[config.mk]
export PLATFORM = ihp-sg13g2
export DESIGN_NAME = i2s_tx_source
export DESIGN_NICKNAME = d
export VERILOG_FILES = /design/src/rtl/i2s_pkg.sv /design/src/rtl/i2s_frame_fifo.sv /design/src/rtl/i2s_tx_source.sv
export SDC_FILE = /design/constraint.sdc
export NUM_CORES = 1
export LEC_CHECK = 0
export BUFFER_PORTS_ARGS = -buffer_cell sg13g2_buf_2
export CAP_MARGIN = 20
export CORE_ASPECT_RATIO = 0.6
export CORE_MARGIN = 20
export CORE_UTILIZATION = 59
export DETAILED_ROUTE_END_ITERATION = 16
export GPL_TIMING_DRIVEN = 0
export HOLD_SLACK_MARGIN = 0.05
export PLACE_DENSITY = 0.87
export SLEW_MARGIN = 25
export SYNTH_ARGS = -nofsm -noshare
export SYNTH_HDL_FRONTEND = slang
export SYNTH_SLANG_ARGS = --single-unit
[constraint.sdc]
create_clock -name clk -period 1.55 [get_ports clk]
set_clock_uncertainty 0.2 [all_clocks]
set_input_delay 0.0775 -clock clk [delete_from_list [all_inputs] [get_ports clk]]
set_output_delay 0.0775 -clock clk [all_outputs]
set_load 0.05 [all_outputs]
[src/rtl/i2s_pkg.sv]
// Shared types and encodings for the I2S transmit source.
package i2s_pkg;

  localparam int W_SER_DEF = 16;

  // lrclk encoding: which channel slot is currently on the wire
  localparam logic LR_LEFT  = 1'b0;
  localparam logic LR_RIGHT = 1'b1;

  // Default stereo frame; the top rebuilds this with its own w_ser
  typedef struct packed {
    logic [W_SER_DEF-1:0] left;
    logic [W_SER_DEF-1:0] right;
  } frame_t;

endpackage

[src/rtl/i2s_frame_fifo.sv]
// Synchronous show-ahead FIFO of stereo frames. The head word is visible on dout
// whenever empty is low; full/empty/level come from the registered occupancy count.
module i2s_frame_fifo
  import i2s_pkg::*;
#(
  parameter int  fifo_depth = 4,
  parameter type elem_t     = frame_t,
  localparam int AW         = $clog2(fifo_depth)
) (
  input  logic        clk,
  input  logic        rst_n,
  input  logic        push,
  input  logic        pop,
  input  elem_t       din,
  output elem_t       dout,
  output logic        full,
  output logic        empty,
  output logic [AW:0] level
);

  localparam logic [AW:0] FULL_LVL = (AW+1)'(fifo_depth);

  elem_t         mem [fifo_depth];
  logic [AW-1:0] wr_ptr;
  logic [AW-1:0] rd_ptr;
  logic          do_push;
  logic          do_pop;

  assign do_push = push && !full;
  assign do_pop  = pop && !empty;
  assign full    = (level == FULL_LVL);
  assign empty   = (level == '0);
  assign dout    = mem[rd_ptr];

  // Storage array: data only, discarded logically by the pointer reset
  always_ff @(posedge clk) begin
    if (do_push) mem[wr_ptr] <= din;
  end

  // Pointers wrap naturally (depth is a power of two); level tracks occupancy
  always_ff @(posedge clk or negedge rst_n) begin
    if (!rst_n) begin
      wr_ptr <= '0;
      rd_ptr <= '0;
      level  <= '0;
    end else begin
      if (do_push) wr_ptr <= wr_ptr + 1'b1;
      if (do_pop)  rd_ptr <= rd_ptr + 1'b1;
      if (do_push && !do_pop)      level <= level + 1'b1;
      else if (do_pop && !do_push) level <= level - 1'b1;
    end
  end

endmodule

[src/rtl/i2s_tx_source.sv]
// I2S transmit source: generates bclk/lrclk from clk, buffers stereo frames and
// presents each channel word on `sample` mid-slot so it is stable around either
// lrclk edge. An empty FIFO at the frame load point plays silence and pulses underrun.
module i2s_tx_source
  import i2s_pkg::*;
#(
  parameter int  w_ser      = 16,
  parameter int  bclk_div   = 4,
  parameter int  slot_bits  = 16,
  parameter int  fifo_depth = 4,
  localparam int LW         = $clog2(fifo_depth) + 1
) (
  input  logic                    clk,
  input  logic                    rst_n,
  input  logic                    s_valid,
  output logic                    s_ready,
  input  logic signed [w_ser-1:0] s_left,
  input  logic signed [w_ser-1:0] s_right,
  output logic                    bclk,
  output logic                    lrclk,
  output logic signed [w_ser-1:0] sample,
  output logic                    underrun,
  output logic [LW-1:0]           fifo_level
);

  localparam int DW = (bclk_div > 1) ? $clog2(bclk_div) : 1;
  localparam int BW = $clog2(slot_bits);
  localparam logic [DW-1:0] DIV_LAST = DW'(bclk_div - 1);
  localparam logic [BW-1:0] BIT_LAST = BW'(slot_bits - 1);
  localparam logic [BW-1:0] BIT_MID  = BW'(slot_bits / 2);

  typedef struct packed {
    logic [w_ser-1:0] left;
    logic [w_ser-1:0] right;
  } frame_w_t;

  logic [DW-1:0]           div_cnt;
  logic [BW-1:0]           bit_cnt;
  logic signed [w_ser-1:0] hold;
  logic                    div_tc;
  logic                    bclk_rise;
  logic                    bclk_fall;
  logic                    load_pt;
  logic                    load_right;
  logic                    load_left;
  logic                    fifo_full;
  logic                    fifo_empty;
  logic                    fifo_pop;
  frame_w_t                fifo_din;
  frame_w_t                fifo_head;

  assign div_tc     = (div_cnt == DIV_LAST);
  assign bclk_rise  = div_tc && !bclk;
  assign bclk_fall  = div_tc && bclk;
  assign load_pt    = bclk_rise && (bit_cnt == BIT_MID);
  assign load_right = load_pt && (lrclk == LR_RIGHT);
  assign load_left  = load_pt && (lrclk == LR_LEFT);
  assign fifo_pop   = load_right && !fifo_empty;
  assign fifo_din   = '{left: s_left, right: s_right};
  assign s_ready    = !fifo_full;

  i2s_frame_fifo #(
    .fifo_depth (fifo_depth),
    .elem_t     (frame_w_t)
  ) u_fifo (
    .clk   (clk),
    .rst_n (rst_n),
    .push  (s_valid),
    .pop   (fifo_pop),
    .din   (fifo_din),
    .dout  (fifo_head),
    .full  (fifo_full),
    .empty (fifo_empty),
    .level (fifo_level)
  );

  // bclk divider: toggle every bclk_div clk cycles, first toggle is a rise
  always_ff @(posedge clk or negedge rst_n) begin
    if (!rst_n) begin
      div_cnt <= '0;
      bclk    <= 1'b0;
    end else if (div_tc) begin
      div_cnt <= '0;
      bclk    <= ~bclk;
    end else begin
      div_cnt <= div_cnt + 1'b1;
    end
  end

  // Bit position within the slot; lrclk flips on the slot's last bclk fall
  always_ff @(posedge clk or negedge rst_n) begin
    if (!rst_n) begin
      bit_cnt <= '0;
      lrclk   <= LR_LEFT;
    end else if (bclk_fall) begin
      if (bit_cnt == BIT_LAST) begin
        bit_cnt <= '0;
        lrclk   <= ~lrclk;
      end else begin
        bit_cnt <= bit_cnt + 1'b1;
      end
    end
  end

  // Mid-slot loads: right slot fetches a new frame (or silence), left slot replays the held right word
  always_ff @(posedge clk or negedge rst_n) begin
    if (!rst_n) begin
      sample   <= '0;
      hold     <= '0;
      underrun <= 1'b0;
    end else begin
      underrun <= load_right && fifo_empty;
      if (load_right) begin
        if (!fifo_empty) begin
          sample <= fifo_head.left;
          hold   <= fifo_head.right;
        end else begin
          sample <= '0;
          hold   <= '0;
        end
      end else if (load_left) begin
        sample <= hold;
      end
    end
  end

endmodule
==> implementation parameters, run 1 <==
Parameter                              Value

Floorplanning
  Vert. Die Dim ... 160.4 um
  Placeable core region ... 23450 um^2
  Top-Level Pins ... 58
  Effective utilization at floorplan ... 60.74%
  Site row count ... 31
  Tap Cells ... 0
  Full die area ... 38590 um^2
  Die boundary width ... 240.6 um

Cells and area
  Number of diodes ... 0
  Final instance area ... 18650 um^2
  Fraction of layout cells with a size suffix above 1 ... 20.52%
  Area grow syn2layout ... 30.88%
  Number of standard cells in the final layout excluding fillers ... 882
  Number of nets in the layout ... 903
  Util after Layout ... 79.50%

Placement
  DPL Wire Length ... 22.08 mm
  Post-placement cell count ... 768
  Post-placement worst setup slack ... -0.5072 ns
  Placed cell areas ... 15950 um^2
  Global placer's final weighted congestion ... 0.4807
  Number of buffers added on ports ... 57

Timing
  Number of failing setup endpoints in the final timing report ... 0
  Total count of max-transition violations in the final report ... 0
  Max-fanout violation count ... 1
  Worst setup margin ... 0.01628 ns
  Endpoints failing hold ... 0
  Slew headroom ... 89.54%
  Final-layout worst hold slack ... 0.08123 ns
  Post-route clock period utilization ... 98.95%
  Clock period minus final worst setup slack ... 1.534 ns
  Worst Max-Slew Pin Slew ... 0.2623 ns
  Total negative setup slack ... 0 ns
  Fmax ... 652.0 MHz

Drt
  Average routed wire per standard cell ... 36.32 um
  Count of routing violations after the opening detailed-route iteration ... 376
  Per-cell via count in the routed design ... 6.398
  Post-Route WL ... 32.03 mm
  First-pass detailed-route iteration total ... 5
  Vias ... 5643
  Number of remaining DRC errors ... 0
  Detail Route Antenna Nets ... 0

Flow run
  Max capacitance violation total ... 0

Global route
  Wire length of the first global-routing pass ... 45.78 mm
  Global-route total usage across every layer ... 10.53%
  Remaining Overflow, GRT ... 0
  Number of global-route vias before repair ... 5833
  Antenna violations before repair ... 0
  Maximum number of pins on one net before global-route repair ... 17

Worst setup path
  Setup slack on the worst flop-to-flop path ... 0.02 ns
  Crit Path Max Fanout ... 8
  Type of the setup path with the least slack ... flip-flop to flip-flop
  Worst Setup End Kind ... flip-flop
  Cells on worst reg2reg path ... 8
  Reg-to-reg critical path startpoint ... u_fifo.level[0]
  Data required time of the worst path ... 1.60 ns
  Worst flop-to-flop path endpoint ... u_fifo.mem[0][23]
  Worst Setup Start Kind ... flip-flop
  Data arrival time of the critical path ... 1.58 ns

Clock network
  H-Tree Depth ... 5
  Sink count of the clock tree ... 176
  Largest buffer count on any clock path ... 3
  CTS buffer count ... 49
  Worst-skew pair later-pin latency ... 0.38 ns
  Clk slew on worst S/H paths ... 0.03 ns
  CTS tree ... built
  CTS root buf ... sg13g2_buf_8

Hold path
  Type of the worst min-delay path ... flip-flop to flip-flop
  Worst hold path endpoint ... div_cnt[1]
  Cell depth of the worst hold path ... 1
  Worst hold start ... div_cnt[1]

Logic synthesis
  Total standard cell area after synthesis ... 14250 um^2
  Instance count of the mapped netlist ... 547
  Unique cell type count in the Yosys netlist ... 30
  Fraction of the mapped netlist area in compound gates ... 4.568%
  Synth Register Bits ... 176
  Sequential fraction of the synthesis area ... 60.52%
  Most used flip-flop cell after synthesis ... sg13g2_dfrbpq_1
  Area share of and/or/nand/nor cells after synthesis ... 4.368%
  Mean instance size in the synthesized netlist ... 26.05 um^2
  Portion of netlist area occupied by mux cells ... 25.10%
  Xor-xnor portion of the synthesized cell area ... 1.223%
  Dominant combinational cell family by area after synthesis ... multiplexers
  Number of warnings reported in the yosys synthesis log ... 1

Power
  Switching power share of the total ... 20.41%
  Switching power of the nets ... 3.479 mW
  Total leakage power ... 482.1 nW
  Cell-internal power ... 13.57 mW
  Share of power burned in registers ... 53.8%
  Clock share of power ... 27.3%
  IR Drop Worst-Case VDD ... 18060 uV
  Part of the power in combinational logic ... 19.0%
  Pwr/cell area ... 914.1 nW/um^2
  Post-route total power ... 17.05 mW

Outcome
  Violations in the final reports ... max-fanout violations
  Outcome ... complete, but fails checks
critical path, cell delays in order, from the launching register on:
cell and delay [ns]:
sg13g2_dfrbpq_1 0.20, sg13g2_buf_4 0.13, sg13g2_nor2_2 0.07, sg13g2_a21o_1 0.16, sg13g2_nor3_2 0.13, sg13g2_buf_8 0.12
sg13g2_buf_8 0.08, sg13g2_buf_4 0.14, sg13g2_mux2_1 0.19
synthesized netlist by cell type (4+ instances only):
| cell | count | area share, % |
|---|---|---|
| sg13g2_nand3_1 | 20 | 1.3 |
| sg13g2_xnor2_1 | 8 | 0.82 |
| sg13g2_and2_1 | 20 | 1.3 |
| sg13g2_mux2_1 | 153 | 19 |
| sg13g2_a21oi_1 | 7 | 0.45 |
| sg13g2_a22oi_1 | 16 | 1.2 |
| sg13g2_mux4_1 | 21 | 5.6 |
| sg13g2_nor2_1 | 7 | 0.36 |
| sg13g2_buf_4 | 12 | 1.2 |
| sg13g2_inv_1 | 23 | 0.88 |
| sg13g2_a221oi_1 | 12 | 1.2 |
| sg13g2_nand2_1 | 6 | 0.31 |
| sg13g2_buf_2 | 14 | 0.89 |
| sg13g2_xor2_1 | 4 | 0.41 |
| sg13g2_dfrbpq_1 | 176 | 61 |
| sg13g2_buf_1 | 10 | 0.51 |
| sg13g2_a21o_1 | 17 | 1.5 |
| sg13g2_buf_8 | 4 | 0.66 |
placed cells by master (no fill, tap or decap), drive strengths merged:
| master | netlist | layout |
|---|---|---|
| mux4 | 21 | 21 |
| o21ai | 1 | 1 |
| nand3 | 20 | 20 |
| nand2 | 6 | 6 |
| and2 | 20 | 20 |
| nor4 | 1 | 1 |
| inv | 23 | 39 |
| a21o | 17 | 17 |
| buf | 40 | 198 |
| a21oi | 8 | 8 |
| tiehi | 1 | 128 |
| or2 | 2 | 2 |
| nand3b | 1 | 1 |
| and3 | 2 | 2 |
| nor2 | 9 | 9 |
| nor3 | 2 | 2 |
| mux2 | 153 | 153 |
| a22oi | 16 | 16 |
| nand4 | 2 | 2 |
| dfrbpq | 176 | 176 |
| dlygate4sd3 | 0 | 34 |
| and4 | 2 | 2 |
| xor2 | 4 | 4 |
| xnor2 | 8 | 8 |
| a221oi | 12 | 12 |
worst max-delay path by stage:
stage	start	endpoint	slack [ns]	cells past startpoint
2_1_floorplan	u_fifo.level[0]	u_fifo.mem[0][0]	0.03	6
3_5_place_dp	u_fifo.rd_ptr[1]	hold[13]	-0.51	7
3_3_place_gp	u_fifo.rd_ptr[1]	hold[13]	-0.04	5
6_report	u_fifo.level[0]	u_fifo.mem[0][23]	0.02	8
5_1_grt	u_fifo.level[1]	u_fifo.mem[0][23]	-0.04	8
4_1_cts	u_fifo.level[0]	u_fifo.mem[1][30]	0.0001	8
power groups by stage:
stage	registers [mW]	clock network, mW	logic, mW
2_1_floorplan	8.99	0	2.16
3_3_place_gp	9.07	0	2.66
3_5_place_dp	9.19	0	2.86
4_1_cts	9.15	4.61	3.04
5_1_grt	9.29	4.84	3.40
6_report	9.16	4.65	3.23
final cells by class:
cell class / instances / area (um^2)
inverters: 23 / 125.2
multi-input cells: 307 / 5049
repair buffers: 145 / 1813
clock buffers: 49 / 1504
plain buffers: 38 / 509.8
fillers: 777 / 4808
tie cells: 128 / 929.0
flip-flops and latches: 176 / 8629
clock inverters: 16 / 87.09
kinds of logic after synthesis:
logic type / Yosys count
AND/OR/NAND/NOR: 67
flip-flops: 176
AO/OA/AOI/OAI: 54
multiplexers: 174
buffers and inverters: 63
XOR/XNOR: 12
other: 1
per-layer routing:
metal / global-route usage, % / vias up / routed length (um)
Metal5: 0.09824 / - / 288
Metal4: 0.1585 / 22 / 1991
Metal3: 17.25 / 313 / 13870
Metal2: 25.51 / 2637 / 15890
Metal1: - / 2671 / -
what timing repair did:
| item | CTS | global route |
|---|---|---|
| setup buffers | 6 | 11 |
| setup endpoints to repair | 131 | 112 |
| gates resized for setup | 55 | 34 |
| pin swaps | 5 | 7 |
| hold buffers | 34 | 0 |
| endpoints found under the hold margin | 134 | 0 |
registers in the layout, summed over array words and instances, names as in the netlist:
register       flops
u_fifo.mem       128
hold              16
sample            16
bit_cnt            4
u_fifo.level       3
div_cnt            2
u_fifo.rd_ptr      2
u_fifo.wr_ptr      2
bclk               1
lrclk              1
underrun           1
Power figures use the tool's default switching activity.
==> run 2, diff against run 1 <==
--- a/config.mk
+++ b/config.mk
@@ -7,13 +7,16 @@
 export LEC_CHECK = 0
 export BUFFER_PORTS_ARGS = -buffer_cell sg13g2_buf_2
 export CAP_MARGIN = 20
+export CELL_PAD_IN_SITES_DETAIL_PLACEMENT = 2
+export CELL_PAD_IN_SITES_GLOBAL_PLACEMENT = 2
 export CORE_ASPECT_RATIO = 0.6
 export CORE_MARGIN = 20
-export CORE_UTILIZATION = 59
+export CORE_UTILIZATION = 46
+export CTS_BUF_LIST = sg13g2_buf_4
 export DETAILED_ROUTE_END_ITERATION = 16
 export GPL_TIMING_DRIVEN = 0
 export HOLD_SLACK_MARGIN = 0.05
-export PLACE_DENSITY = 0.87
+export PLACE_DENSITY = 0.88
 export SLEW_MARGIN = 25
 export SYNTH_ARGS = -nofsm -noshare
 export SYNTH_HDL_FRONTEND = slang
==> run 2 against run 1 <==
The run ends with negative hold slack, max-fanout violations, negative setup slack unresolved. Clock power decreased by 47%. Die area increased by 22%. Non-clock buffer count increased by 49. Clock-buffer cell count unchanged. Total power decreased by 10%. Setup slack got worse by 0.037 ns. Register-to-register slack got worse by 0.04 ns.
==> implementation parameters, run 2 (synthesis gave the netlist of run 1 again) <==
Parameter                              Value

Cells and area
  Largest regs ... u_fifo.mem x128, hold x16, sample x16
  Most common library cell in the layout ignoring fill and taps ... sg13g2_dfrbpq_1
  Max FFs per register ... 128
  Number of nets in the layout ... 952
  Fraction of layout cells with a size suffix above 1 ... 20.73%
  Area grow syn2layout ... 30.60%
  Largest Register ... u_fifo.mem
  Most frequent cells in the layout ... 166 x sg13g2_dfrbpq_1, 153 x sg13g2_mux2_1, 128 x sg13g2_tiehi, 72 x sg13g2_buf_2, 70 x sg13g2_buf_4
  Number of diodes ... 0

Global route
  Global-route total usage across every layer ... 10.57%
  Remaining Overflow, GRT ... 0
  Maximum number of pins on one net before global-route repair ... 17
  Wire length of the first global-routing pass ... 54.61 mm
  Number of global-route vias before repair ... 6273
  Antenna violations before repair ... 0

Worst setup path
  Data arrival time of the critical path ... 1.65 ns
  Number of buffer and inverter stages on the critical path ... 5
  Crit path max-delay family ... buffers and inverters
  Crit Path Max Fanout ... 8
  Setup slack on the worst flop-to-flop path ... -0.02 ns
  Cells on worst reg2reg path ... 9
  Type of the setup path with the least slack ... flip-flop to flip-flop
  Number of gates on the worst path with buffers counted ... 9
  Most used cell along the critical path ... sg13g2_buf_4
  Worst flop-to-flop path endpoint ... hold[12]
  Data required time of the worst path ... 1.63 ns
  End point of the critical path ... hold[12]
  Reg-to-reg critical path startpoint ... bit_cnt[3]
  Cell chain of the critical path ... and2_1, nand4_1, buf_2, buf_4, buf_4, buf_4, buf_8, and2_1, a21o_1
  Worst Setup End Kind ... flip-flop
  Slowest cell on crit path ... sg13g2_dfrbpq_2
  Startpoint of the most critical setup path ... bit_cnt[3]
  Worst Setup Start Kind ... flip-flop
  Longest individual stage delay on the worst path ... 0.21 ns

Timing
  Total negative setup slack ... -0.02106 ns
  Post-route clock period utilization ... 101.4%
  Clock period minus final worst setup slack ... 1.571 ns
  Final-layout worst hold slack ... -0.2790 ns
  Endpoints failing hold ... 4
  Slew headroom ... 89.20%
  Setup repair after global routing missed its margin ... yes
  Number of failing setup endpoints in the final timing report ... 1
  Max-fanout violation count ... 1
  Worst setup margin ... -0.02106 ns
  Fmax ... 636.5 MHz
  Worst Max-Slew Pin Slew ... 0.2709 ns
  Total count of max-transition violations in the final report ... 0

Outcome
  Outcome ... complete, but fails checks
  Violations in the final reports ... negative hold slack, max-fanout violations, negative setup slack

Clock network
  Clk slew on worst S/H paths ... 0.05 ns
  Largest buffer count on any clock path ... 3
  CTS buffer count ... 49
  Sink count of the clock tree ... 176
  CTS root buf ... sg13g2_buf_4
  H-Tree Depth ... 5
  CTS tree ... built
  Worst-skew pair later-pin latency ... 0.41 ns

Drt
  Per-cell via count in the routed design ... 6.292
  Average routed wire per standard cell ... 42.98 um
  Post-Route WL ... 40.02 mm
  Count of routing violations after the opening detailed-route iteration ... 246
  Number of remaining DRC errors ... 0
  First-pass detailed-route iteration total ... 6
  Vias ... 5858
  Detail Route Antenna Nets ... 0

Floorplanning
  Vert. Die Dim ... 176.3 um
  Placeable core region ... 29970 um^2
  Die boundary width ... 267.2 um
  Tap Cells ... 0
  Effective utilization at floorplan ... 47.53%
  Full die area ... 47110 um^2
  Top-Level Pins ... 58
  Site row count ... 35

Placement
  DPL Wire Length ... 25.61 mm
  Number of buffers added on ports ... 57
  Global placer's final weighted congestion ... 0.4943
  Post-placement worst setup slack ... -0.6255 ns

Power
  Pwr/cell area ... 823.5 nW/um^2
  IR Drop Worst-Case VDD ... 13930 uV
  Total leakage power ... 850.7 nW

Flow run
  Max capacitance violation total ... 0

Hold path
  Type of the worst min-delay path ... input pin to flip-flop
-- run 2: worst min-delay path by stage --
stage	start	to	slack [ns]	depth (start not counted)
5_1_grt	s_left[13]	u_fifo.mem[2][29]	-0.33	2
6_report	s_left[13]	u_fifo.mem[2][29]	-0.28	2
4_1_cts	s_left[13]	u_fifo.mem[2][29]	-0.30	2
2_1_floorplan	rst_n	bclk	-0.03	0
3_5_place_dp	sample[3]	sample[3]	0.09	2
3_3_place_gp	div_cnt[1]	div_cnt[1]	0.08	1
-- run 2: worst register-to-register path: cells and delay by family, from the launching register on --
family                 cells  stage delay, ns
buffers and inverters      5            0.56
and+or+nand+nor            3            0.35
DFF                        1            0.21
AOI/OAI and AO/OA          1            0.13
-- run 2: stage by stage --
step / util, % / total power, mW / std cells / cell area, um^2
2_1_floorplan: - / 11.15 / 674 / 15170
3_3_place_gp: 52.33 / 11.75 / 731 / 15690
3_5_place_dp: 53.25 / 12.16 / 769 / 15960
4_1_cts: 59.64 / 14.87 / 886 / 17880
5_1_grt: 62.08 / 15.83 / 931 / 18610
6_report: 62.08 / 15.32 / 931 / 18610
-- run 2: area by class of cell --
type                    count  area, um^2
inverters                  23       125.2
flip-flops and latches    176        8640
clock buffers              49       711.2
fillers                  1543       11370
repair buffers            194        2431
plain buffers              38       629.6
clock inverters            16       87.09
multi-input cells         307        5053
tie cells                 128       929.0
-- run 2: layer usage --
metal   vias to the layer above  wire (um)  global-route usage (%)
Metal1                     2769          -                       -
Metal2                     2952      22190                   26.88
Metal3                      137      16720                   16.54
Metal4                        0       1104                 0.08401
Metal5                        -          0                       0
-- run 2: where the power goes --
part / total (mW) / internal (mW) / switching, mW
clock network: 2.47 / 1.19 / 1.27
logic: 3.60 / 2.15 / 1.44
registers: 9.26 / 8.50 / 0.759
total: 15.3 / 11.8 / 3.48
-- run 2: repair_timing --
item / in CTS / in global routing
resized for setup: 77 / 42
pin swaps: 7 / 7
hold buffers: 41 / 9
setup buffers: 12 / 37
hold endpoints to repair: 133 / 24
endpoints found under the setup margin: 134 / 110
